===== src/rtl/reset_seq_pkg.sv =====
// Shared types and defaults for the reset release sequencer.
package reset_seq_pkg;

  // Sequencer states: hold everything, stagger releases, steady state.
  typedef enum logic [1:0] {
    ST_IDLE    = 2'd0,
    ST_RELEASE = 2'd1,
    ST_RUN     = 2'd2
  } state_e;

  localparam int DEF_RELEASE_GAP = 16;
  localparam int DEF_HOLD_CYC    = 8;

endpackage


===== src/rtl/reset_sync_chain.sv =====
// Multi-flop synchroniser bringing the parent-domain reset into this clock
// domain. The chain is cleared asynchronously by the local reset.
module reset_sync_chain
  import reset_seq_pkg::*;
#(
  parameter int NUM_FLOPS = 2
) (
  input  logic clk_i,
  input  logic rst_ni,
  input  logic async_i,
  output logic sync_o
);

  logic [NUM_FLOPS-1:0] sync_q;

  // Shift the asynchronous level through the chain; oldest bit is the output.
  always_ff @(posedge clk_i or negedge rst_ni) begin
    if (!rst_ni) begin
      sync_q <= '0;
    end else begin
      sync_q <= {sync_q[NUM_FLOPS-2:0], async_i};
    end
  end

  assign sync_o = sync_q[NUM_FLOPS-1];

endmodule


===== src/rtl/reset_seq_synth.sv =====
// Multi-channel reset synchroniser and staggered release sequencer.
// Optional software holds per channel are built when RESET_SEQ_SW_REQ_EN
// is defined; otherwise sw_reset_req is ignored and sw_busy is 0.
module reset_seq_synth
  import reset_seq_pkg::*;
#(
  parameter int NUM_FLOPS   = 2,
  parameter int NUM_CH      = 4,
  parameter int CNT_W       = 8,
  parameter int RELEASE_GAP = DEF_RELEASE_GAP,
  parameter int HOLD_CYC    = DEF_HOLD_CYC
) (
  input  logic              sync_clock_in,
  input  logic              reset_in_n,
  input  logic              upstream_reset_in_n,
  input  logic [NUM_CH-1:0] sw_reset_req,
  output logic [NUM_CH-1:0] reset_n_synced,
  output logic              seq_done,
  output logic              sw_busy
);

  localparam int IDX_W = (NUM_CH > 1) ? $clog2(NUM_CH) : 1;
  localparam logic [CNT_W-1:0] GAP_LAST  = CNT_W'(RELEASE_GAP - 1);
  localparam logic [IDX_W-1:0] LAST_CH   = IDX_W'(NUM_CH - 1);

  // Elaboration-time parameter legality checks.
  if (NUM_FLOPS < 2) begin : g_chk_flops
    $error("reset_seq_synth: NUM_FLOPS must be at least 2");
  end
  if (NUM_CH < 1) begin : g_chk_ch
    $error("reset_seq_synth: NUM_CH must be at least 1");
  end
  if (RELEASE_GAP < 1 || RELEASE_GAP > (1 << CNT_W) - 1) begin : g_chk_gap
    $error("reset_seq_synth: RELEASE_GAP out of range for CNT_W");
  end
  if (HOLD_CYC < 1 || HOLD_CYC > (1 << CNT_W) - 1) begin : g_chk_hold
    $error("reset_seq_synth: HOLD_CYC out of range for CNT_W");
  end

  logic              up_sync;
  state_e            state_q;
  logic [CNT_W-1:0]  gap_q;
  logic [IDX_W-1:0]  ch_q;        // next channel to release
  logic [NUM_CH-1:0] rst_n_q;
  logic              done_q;
  logic [NUM_CH-1:0] hold_mask;   // channels held low in RUN on this edge

  reset_sync_chain #(
    .NUM_FLOPS(NUM_FLOPS)
  ) u_sync (
    .clk_i  (sync_clock_in),
    .rst_ni (reset_in_n),
    .async_i(upstream_reset_in_n),
    .sync_o (up_sync)
  );

`ifdef RESET_SEQ_SW_REQ_EN
  localparam logic [CNT_W-1:0] HOLD_LAST = CNT_W'(HOLD_CYC - 1);

  logic [NUM_CH-1:0] hold_act_q, hold_act_d;
  logic [CNT_W-1:0]  hold_cnt_q [NUM_CH];
  logic [CNT_W-1:0]  hold_cnt_d [NUM_CH];
  logic              busy_q;
  logic              hold_live;

  // Holds only progress in RUN with the upstream reset still released.
  assign hold_live = (state_q == ST_RUN) && up_sync;

  // Per-channel hold update: a request (re)loads, otherwise count down.
  always_comb begin
    for (int k = 0; k < NUM_CH; k++) begin
      hold_act_d[k] = hold_act_q[k];
      hold_cnt_d[k] = hold_cnt_q[k];
      if (sw_reset_req[k]) begin
        hold_act_d[k] = 1'b1;
        hold_cnt_d[k] = HOLD_LAST;
      end else if (hold_act_q[k]) begin
        if (hold_cnt_q[k] == '0) begin
          hold_act_d[k] = 1'b0;
        end else begin
          hold_cnt_d[k] = hold_cnt_q[k] - 1'b1;
        end
      end
    end
  end

  // Hold registers; cleared whenever the block is not in a live RUN state.
  always_ff @(posedge sync_clock_in or negedge reset_in_n) begin
    if (!reset_in_n) begin
      hold_act_q <= '0;
      busy_q     <= 1'b0;
      for (int k = 0; k < NUM_CH; k++) hold_cnt_q[k] <= '0;
    end else if (hold_live) begin
      hold_act_q <= hold_act_d;
      busy_q     <= |hold_act_d;
      for (int k = 0; k < NUM_CH; k++) hold_cnt_q[k] <= hold_cnt_d[k];
    end else begin
      hold_act_q <= '0;
      busy_q     <= 1'b0;
      for (int k = 0; k < NUM_CH; k++) hold_cnt_q[k] <= '0;
    end
  end

  assign hold_mask = hold_act_d;
  assign sw_busy   = busy_q;
`else
  logic sw_req_unused;
  assign sw_req_unused = ^sw_reset_req;
  assign hold_mask     = '0;
  assign sw_busy       = 1'b0;
`endif

  // Release sequencer with registered channel resets and done flag.
  always_ff @(posedge sync_clock_in or negedge reset_in_n) begin
    if (!reset_in_n) begin
      state_q <= ST_IDLE;
      gap_q   <= '0;
      ch_q    <= '0;
      rst_n_q <= '0;
      done_q  <= 1'b0;
    end else begin
      case (state_q)
        ST_IDLE: begin
          if (up_sync) begin
            rst_n_q <= NUM_CH'(1);
            gap_q   <= '0;
            if (NUM_CH == 1) begin
              state_q <= ST_RUN;
              done_q  <= 1'b1;
            end else begin
              state_q <= ST_RELEASE;
              ch_q    <= IDX_W'(1);
            end
          end
        end
        ST_RELEASE: begin
          if (!up_sync) begin
            state_q <= ST_IDLE;
            gap_q   <= '0;
            ch_q    <= '0;
            rst_n_q <= '0;
            done_q  <= 1'b0;
          end else if (gap_q == GAP_LAST) begin
            rst_n_q[ch_q] <= 1'b1;
            gap_q         <= '0;
            if (ch_q == LAST_CH) begin
              state_q <= ST_RUN;
              done_q  <= 1'b1;
            end else begin
              ch_q <= ch_q + 1'b1;
            end
          end else begin
            gap_q <= gap_q + 1'b1;
          end
        end
        ST_RUN: begin
          if (!up_sync) begin
            state_q <= ST_IDLE;
            gap_q   <= '0;
            ch_q    <= '0;
            rst_n_q <= '0;
            done_q  <= 1'b0;
          end else begin
            rst_n_q <= ~hold_mask;
          end
        end
        default: begin
          state_q <= ST_IDLE;
          rst_n_q <= '0;
          done_q  <= 1'b0;
        end
      endcase
    end
  end

  assign reset_n_synced = rst_n_q;
  assign seq_done       = done_q;

endmodule


===== config.mk =====
export PLATFORM = asap7
export DESIGN_NAME = reset_seq_synth
export DESIGN_NICKNAME = d
export VERILOG_FILES = /design/src/rtl/reset_seq_pkg.sv /design/src/rtl/reset_sync_chain.sv /design/src/rtl/reset_seq_synth.sv
export SDC_FILE = /design/constraint.sdc
export NUM_CORES = 1
export LEC_CHECK = 0
export ABC_AREA = 1
export BUFFER_PORTS_ARGS = -buffer_cell BUFx4_ASAP7_75t_R
export CAP_MARGIN = 5
export CORE_MARGIN = 2
export CORE_UTILIZATION = 31
export CORNER = TC
export CTS_BUF_LIST = BUFx8_ASAP7_75t_R BUFx16f_ASAP7_75t_R
export DETAILED_ROUTE_END_ITERATION = 10
export HOLD_SLACK_MARGIN = 8.0
export PLACE_DENSITY_LB_ADDON = 0.25
export SLEW_MARGIN = 20
export SYNTH_ARGS = -nofsm -noshare
export SYNTH_HDL_FRONTEND = slang
export SYNTH_SLANG_ARGS = --single-unit

===== constraint.sdc =====
# times in ps, capacitances in fF
create_clock -name sync_clock_in -period 680 [get_ports sync_clock_in]
set_clock_uncertainty 10 [all_clocks]
set_input_delay 68 -clock sync_clock_in [delete_from_list [all_inputs] [get_ports sync_clock_in]]
set_output_delay 68 -clock sync_clock_in [all_outputs]
set_load 5 [all_outputs]

==> impl_metrics.json, run 1 <==
{
  "status": "completed",
  "final_cell_mix": "INVx1, DFFASRHQNx1, TIEHIx1",
  "ys_warn_count": 1,
  "synthesis.area_um2": 17.8,
  "finalHoldViolCount": 0,
  "vdd_ir_drop_max_v": 0.000847,
  "syn_avg_cell_area_um2": 0.139,
  "cts.sinks": 19,
  "yosysSeqAreaShare_pct": 40.6,
  "async_flop_share_pct": 100,
  "postLayoutCellArea_um2": 21.1,
  "nets": 162,
  "htreeDepth": 1,
  "synth-simple-area-share_pct": 24.5,
  "drt_iter0_drc": 15,
  "initial_core_util_pct": 32.5,
  "hp-class": "in2async",
  "drive_above_1_share_pct": 22.7,
  "num_vias": 1066,
  "totalWireLength_um": 277,
  "seqCellArea_um2": 7.20,
  "cap_violations": 0,
  "startpoint_type": "register",
  "setup_viol": 0,
  "grt_pass1_wl_um": 471,
  "cts_buffers": 3,
  "ys_top_cells_by_area": "DFFASRHQNx1, NOR2x1, AOI21x1",
  "reg2reg_depth": 6,
  "worst-path-max-fanout": 7,
  "r2r-end": "ch_q[0]$_DFFE_PN0P_",
  "netlist_instances": 128,
  "grt-ovfl-total": 0,
  "worst-slew-pin-transition_ps": 110,
  "synth.distinct_cells": 27,
  "grt_usage_pct": 2.64,
  "r2r_slack_ps": 400,
  "setup_tns_ps": 0,
  "synth_compound_area_share_pct": 21.4,
  "synth_top_area_cell": "DFFASRHQNx1",
  "clock_path_buffers": 2,
  "yosysTopAreaCellShare_pct": 40.6,
  "antenna_left": 0,
  "gp_congestion": 0.496,
  "cts_root_buf": "BUFx8",
  "final_common_cell": "INVx1",
  "worstReg2RegStart": "state_q[0]$_DFFE_PN0P_",
  "cp.arrival_ps": 299,
  "critical_path_class": "reg2reg",
  "place_area_um2": 20.5,
  "die_h_um": 11.6,
  "finalCriticalPeriod_ps": 280,
  "ys_ff_latch": 19,
  "grt_max_degree": 20,
  "clk_latency_ps": 45,
  "cp-end-kind": "register",
  "routedWlPerCell_um": 1.33,
  "fillCellCount": 263,
  "io_pins": 13,
  "cts_resized": 0,
  "fin_crit_sh_pct": 41.2,
  "post_cts.repair.setup_buffers": 0,
  "drv_slew": 0,
  "multi_input_area_um2": 8.81,
  "ys.flop_type": "DFFASRHQNx1",
  "die_area_um2": 134,
  "ctsHoldBuffers": 0,
  "synthAdderAreaFrac_pct": 0,
  "total_leakage_power_nw": 13.7,
  "synth_xor_area_share_pct": 3.61,
  "io_buffer_count": 7,
  "rsz0062_at_grt": "no",
  "worstPathRequired_ps": 699,
  "post_drt_via_cell_ratio": 5.13,
  "first_pass_iters": 2,
  "fmax_ghz": 3.57,
  "row_count": 27,
  "cts_tree": "done",
  "syn2layout_area_growth_pct": 18.6,
  "drc": 0,
  "slew_headroom_pct": 65.7,
  "clk_pin_slew_worst_paths_ps": 16,
  "dp_hpwl_um": 218,
  "coreArea_um2": 54.7,
  "die_x_um": 11.6,
  "antenna_cells": 0,
  "grt_pass1_vias": 1020,
  "power_density_nw_per_um2": 3430,
  "synth_comb_area_leader": "simple AND/OR/NAND/NOR gates"
}
-- where the power goes --
part / switching (mW) / internal [mW] / total, mW
Sequential: 0.00308 / 0.0253 / 0.0284
Clock: 0.0111 / 0.0154 / 0.0265
Combinational: 0.0103 / 0.00696 / 0.0172
-- sequential cells by signal (all words and copies together), names as in the netlist --
register,flops
ch_q,2
reset_n_synced,4
seq_done,1
state_q,2
gap_q,8
u_sync.sync_q,2
-- worst max-delay path by stage --
stage / start / end / slack, ps / depth (start not counted)
2_1_floorplan: u_sync.sync_q[1]$_DFF_PN0_ / ch_q[0]$_DFFE_PN0P_ / 429 / 6
3_3_place_gp: state_q[0]$_DFFE_PN0P_ / ch_q[0]$_DFFE_PN0P_ / 404 / 6
3_5_place_dp: state_q[0]$_DFFE_PN0P_ / ch_q[0]$_DFFE_PN0P_ / 401 / 6
4_1_cts: state_q[0]$_DFFE_PN0P_ / ch_q[0]$_DFFE_PN0P_ / 399 / 6
5_1_grt: state_q[0]$_DFFE_PN0P_ / ch_q[0]$_DFFE_PN0P_ / 392 / 6
6_report: state_q[0]$_DFFE_PN0P_ / ch_q[0]$_DFFE_PN0P_ / 400 / 6
-- per-stage QoR --
step / total power, mW / cells / utilization (%) / setup slack (ps) / hold WS (ps)
after floorplan: 0.0435 / 146 / - / 429 / 36.6
after global placement: 0.0460 / 204 / 37.4 / 404 / 38.0
after detailed placement: 0.0463 / 204 / 37.4 / 401 / 39.4
after CTS: 0.0729 / 208 / 38.5 / 399 / 18.9
after global routing: 0.0745 / 208 / 38.5 / 392 / 19.1
final: 0.0722 / 208 / 38.5 / 400 / 18.7
-- critical path: stages, from the launching register on --
cell,delay (ps)
DFFASRHQNx1,102
INVx8,22
AND3x4,35
OAI21x1,36
NAND2x2,25
NOR2x1,19
NOR2x2,12
-- kinds of logic after synthesis --
family | after synthesis
xor gates and xnor gates | 4
other | 2
DFF | 19
AOI/OAI and AO/OA | 33
buffers and inverters | 29
and+or+nand+nor | 41
-- per-layer routing --
layer / wire [um] / track usage, % / up-vias
M7: 0 / 0 / -
M6: 0 / 0 / 0
M5: 5 / 0.637 / 0
M4: 12 / 0.826 / 9
M3: 148 / 5.57 / 26
M2: 110 / 5.68 / 599
M1: - / - / 432
-- area by class of cell --
class                      instances  area share, %
inverter                          26           6.16
tie                               20           4.16
tap                               54           7.48
timing repair buffer               7           3.39
clock buffer                       3           2.49
multi-input combinational         78           41.8
sequential                        19           34.2
clock inverter                     1          0.277
-- Yosys cell counts (all sizes together), types with 2 or more instances --
master / number
XOR2: 3
NAND2: 13
INV: 26
NAND3: 4
OAI22: 4
OA21: 7
AND3: 3
BUF: 3
AOI21: 10
NOR2: 17
AND2: 3
AO22: 2
AO21: 3
OAI21: 6
DFFASRHQN: 19
(Power assumes the default switching activity.)
==> inputs of run 2 (changes only) <==
- clock period: 680 -> 260 ps (I/O delays scaled with it)
==> impl_metrics.json, run 2 (synthesis gave the netlist of run 1 again) <==
{
  "status": "completed",
  "finalHoldViolCount": 0,
  "fillCellCount": 278,
  "holdPathStages": 3,
  "grt-ovfl-total": 0,
  "clk_pin_slew_worst_paths_ps": 16,
  "dp_hpwl_um": 228,
  "cts_buffers": 3,
  "top_register": "gap_q",
  "grt_pass1_wl_um": 511,
  "fmax_ghz": 3.97,
  "reg2reg_depth": 6,
  "slew_headroom_pct": 73.7,
  "hp-class": "in2reg",
  "grt_usage_pct": 2.87,
  "coreArea_um2": 54.7,
  "finalCriticalPeriod_ps": 252,
  "setup_viol": 0,
  "first_pass_iters": 2,
  "cp_slowest_cell": "DFFASRHQNx1",
  "worst-path-max-fanout": 5,
  "syn2layout_area_growth_pct": 25.0,
  "clk_latency_ps": 45,
  "vdd_ir_drop_max_v": 0.00205,
  "nets": 175,
  "cap_violations": 0,
  "clock_path_buffers": 2,
  "drc": 0,
  "antenna_cells": 0,
  "post-route-util_pct": 40.6,
  "antenna_left": 0,
  "path_cells": "INVx4 -> BUFx3 -> NAND3x1 -> AOI21x1 -> OA21x2 -> NOR2x2",
  "routed.top_layer": "M5",
  "final_common_cell": "INVx1",
  "total_leakage_power_nw": 15.6,
  "htreeDepth": 1,
  "die_x_um": 11.6,
  "die_h_um": 11.6,
  "cp-end-kind": "register",
  "p_total_uw": 192,
  "cp_slowest_stage_delay_ps": 86,
  "initial_core_util_pct": 32.5,
  "cts_root_buf": "BUFx8",
  "wl_m3_um": 150,
  "routedWlPerCell_um": 1.30,
  "drive_above_1_share_pct": 28.7,
  "wl_m4_um": 18,
  "startpoint_type": "register",
  "io_buffer_count": 7,
  "row_count": 27,
  "power_density_nw_per_um2": 8660,
  "num_vias": 1117,
  "largest_reg_flops": 8,
  "critical_path_class": "reg2reg",
  "rsz0062_at_grt": "no",
  "gp_congestion": 0.491,
  "drv_slew": 0,
  "post_drt_via_cell_ratio": 5.05,
  "cts_resized": 0,
  "grt_pass1_vias": 1148,
  "setup_tns_ps": 0,
  "io_pins": 13,
  "worstPathRequired_ps": 279,
  "cts.sinks": 19,
  "grt_max_degree": 20,
  "cts_tree": "done",
  "cp.arrival_ps": 271,
  "totalWireLength_um": 288,
  "die_area_um2": 134,
  "worst-slew-pin-transition_ps": 84.2,
  "final_cell_mix": "INVx1, DFFASRHQNx1, TIEHIx1",
  "fin_crit_sh_pct": 97.0,
  "drt_iter0_drc": 16,
  "wl_m2_um": 112
}
[run 2: cell count changes in the layout (fill, tap and decap cells not counted)]
cell | previous run | this run
BUFx6f | 0 | 1
BUFx3 | 0 | 8
BUFx2 | 0 | 4
[run 2: what timing repair did]
item / in CTS / in global routing
hold endpoints to repair: 20 / 0
setup buffers: 0 / 0
hold buffers: 4 / 0
[run 2: layer usage]
metal	GRT usage (%)	vias to the layer above
M5	0.879	0
M4	0.797	11
M3	6.11	34
M1	-	458
M6	0	0
M7	0	-
M2	6.05	614
[run 2: power by group]
group | internal, mW | switching, mW | leakage [nW]
logic | 0.0210 | 0.0280 | 11.9
registers | 0.0663 | 0.00762 | 2.96
clock network | 0.0403 | 0.0289 | 0.767
[run 2: final cells by class]
class	instances	area, um2	area share [%]
Clock buffer	3	0.525	2.37
Clock inverter	1	0.0583	0.263
Inverter	26	1.30	5.85
Multi-Input combinational cell	78	8.81	39.7
Sequential cell	19	7.20	32.5
Tap cell	54	1.57	7.10
Tie cell	20	0.875	3.94
Timing Repair Buffer	20	1.85	8.34
[run 2: critical path, delay by kind of cell, from the launching register on]
family,cells,cell delay (ps)
and+or+nand+nor,2,34
buffers and inverters,2,43
DFF,1,86
AOI/OAI and AO/OA,2,61
[run 2: stage by stage]
stage	worst slack (ps)	hold slack [ps]	instances	instance area, um2
after floorplan	9.28	-5.16	146	18.5
after CTS	7.77	12.5	221	22.2
after detailed placement	7.65	26.0	213	21.3
final	7.89	13.2	221	22.2
after global routing	0.514	12.5	221	22.2
after global placement	8.83	25.9	213	21.3
[run 2: worst paths after layout]
| kind | slack [ps] | end | from |
|---|---|---|---|
| max | 8 | ch_q[0]$_DFFE_PN0P_ | u_sync.sync_q[1]$_DFF_PN0_ |
| min | 13 | u_sync.sync_q[0]$_DFF_PN0_ | upstream_reset_in_n |
| max in group asynchronous | 201 | ch_q[1]$_DFFE_PN0P_ | reset_in_n |
| max reg2reg | 8 | ch_q[0]$_DFFE_PN0P_ | u_sync.sync_q[1]$_DFF_PN0_ |
| min in group asynchronous | 18 | state_q[0]$_DFFE_PN0P_ | reset_in_n |
| min reg2reg | 38 | u_sync.sync_q[1]$_DFF_PN0_ | u_sync.sync_q[0]$_DFF_PN0_ |
==> inputs of run 3 (changes only) <==
- CTS_BUF_LIST: BUFx8_ASAP7_75t_R BUFx16f_ASAP7_75t_R -> default
==> impl_metrics.json, run 3 (synthesis gave the netlist of run 1 again) <==
{
  "p_int_uw": 115,
  "die_h_um": 11.6,
  "setup_tns_ps": 0,
  "drive_above_1_share_pct": 29.6,
  "path_cells": "INVx8 -> AND3x4 -> OAI21x1 -> BUFx3 -> NAND2x2 -> OAI22x1",
  "post-route-util_pct": 40.7,
  "clock_path_buffers": 2,
  "cp_slowest_stage_delay_ps": 92,
  "status": "completed",
  "io_buffer_count": 7,
  "final_common_cell": "INVx1",
  "cp.arrival_ps": 284,
  "finalHoldViolCount": 0,
  "vdd_ir_drop_max_v": 0.00164,
  "initial_core_util_pct": 32.5,
  "largest_reg_flops": 8,
  "cts_root_buf": "BUFx2",
  "nets": 177,
  "share_comb_of_total_power_pct": 28.2,
  "slew_headroom_pct": 73.9,
  "num_vias": 1104,
  "total_leakage_power_nw": 15.6,
  "die_x_um": 11.6,
  "gp_congestion": 0.491,
  "pwr-share-seq_pct": 40.7,
  "cts_tree": "done",
  "grt_pass1_vias": 1152,
  "cp_top_family": "flip-flops",
  "cap_violations": 0,
  "grt-ovfl-total": 0,
  "startpoint_type": "register",
  "antenna_cells": 0,
  "drt_iter0_drc": 21,
  "routedWlPerCell_um": 1.29,
  "worstReg2RegStart": "state_q[0]$_DFFE_PN0P_",
  "antenna_left": 0,
  "grt_usage_pct": 2.84,
  "hp-class": "in2async",
  "cp-end-kind": "register",
  "cp_num_buf_inv": 2,
  "worst-path-max-fanout": 6,
  "setup_viol": 0,
  "finalCriticalPeriod_ps": 249,
  "totalWireLength_um": 287,
  "coreArea_um2": 54.7,
  "r2r_slack_ps": 11,
  "reg2reg_depth": 6,
  "dp_hpwl_um": 228,
  "io_pins": 13,
  "drv_slew": 0,
  "clk_latency_ps": 46,
  "cts.sinks": 19,
  "post_drt_via_cell_ratio": 4.95,
  "cp_num_cells": 6,
  "cts_buffers": 3,
  "worst-slew-pin-transition_ps": 83.4,
  "power_density_nw_per_um2": 8030,
  "first_pass_iters": 2,
  "critical_path_class": "reg2reg",
  "row_count": 27,
  "fin_crit_sh_pct": 95.6,
  "die_area_um2": 134,
  "cts_resized": 0,
  "top_register": "gap_q",
  "syn2layout_area_growth_pct": 25.3,
  "cp_slowest_cell": "DFFASRHQNx1",
  "switchingPower_uw": 63.3,
  "fmax_ghz": 4.02,
  "grt_pass1_wl_um": 511,
  "final_cell_mix": "INVx1, DFFASRHQNx1, TIEHIx1",
  "clk_pin_slew_worst_paths_ps": 35,
  "critPathLaunch": "state_q[0]$_DFFE_PN0P_",
  "rsz0062_at_grt": "no",
  "clkPwrFrac_pct": 31.1,
  "switching_share_pct": 35.4,
  "drc": 0,
  "htreeDepth": 1,
  "grt_max_degree": 20,
  "worstPathRequired_ps": 295
}
## run 3: timing repair
action                     in CTS  in global routing
setup endpoints to repair       0                  4
setup buffers                   0                  1
hold endpoints to repair       20                  0
hold buffers                    5                  0
## run 3: tightest hold or removal path: cells and delay by family
kind	cells	cell delay (ps)
buf+inv	3	79
## run 3: final cells by class
type	count	area [um2]
fillers	281	32.5
well taps	54	1.57
multi-input cells	78	8.81
tie cells	20	0.875
flip-flops and latches	19	7.20
inverters	26	1.30
clock buffers	4	0.423
repair buffers	22	2.07
## run 3: per-stage QoR
| step | worst slack [ps] | std cells | instance area [um2] | hold slack [ps] | power (mW) |
|---|---|---|---|---|---|
| finish | 11.5 | 223 | 22.2 | 10.9 | 0.179 |
| global route | 1.13 | 223 | 22.2 | 11.7 | 0.186 |
| CTS | 5.94 | 222 | 22.1 | 11.0 | 0.179 |
| detailed placement | 7.65 | 213 | 21.3 | 26.0 | 0.124 |
| global placement | 8.83 | 213 | 21.3 | 25.9 | 0.123 |
| floorplan | 9.28 | 146 | 18.5 | -5.16 | 0.114 |
## run 3: power groups by stage
stage | sequential (mW) | clock [mW] | combinational, mW
after floorplan | 0.0741 | 0 | 0.0398
after global placement | 0.0751 | 0 | 0.0480
after detailed placement | 0.0754 | 0 | 0.0483
after CTS | 0.0733 | 0.0564 | 0.0497
after global routing | 0.0731 | 0.0594 | 0.0538
final | 0.0727 | 0.0555 | 0.0504
## run 3: per-layer routing
layer  vias up  wire length [um]  GRT usage (%)
M1         462                 -              -
M2         606               115           6.13
M3          25               150           6.11
M4          11                16          0.797
M5           0                 5          0.606
M6           0                 0              0
M7           -                 0              0
## run 3: final timing paths
path                                             endpoint
max                         reset_n_synced[0]$_DFFE_PN0P_
min                                state_q[0]$_DFFE_PN0P_
max reg2reg                 reset_n_synced[0]$_DFFE_PN0P_
min reg2reg                    u_sync.sync_q[1]$_DFF_PN0_
max in group asynchronous             ch_q[0]$_DFFE_PN0P_
min in group sync_clock_in     u_sync.sync_q[0]$_DFF_PN0_
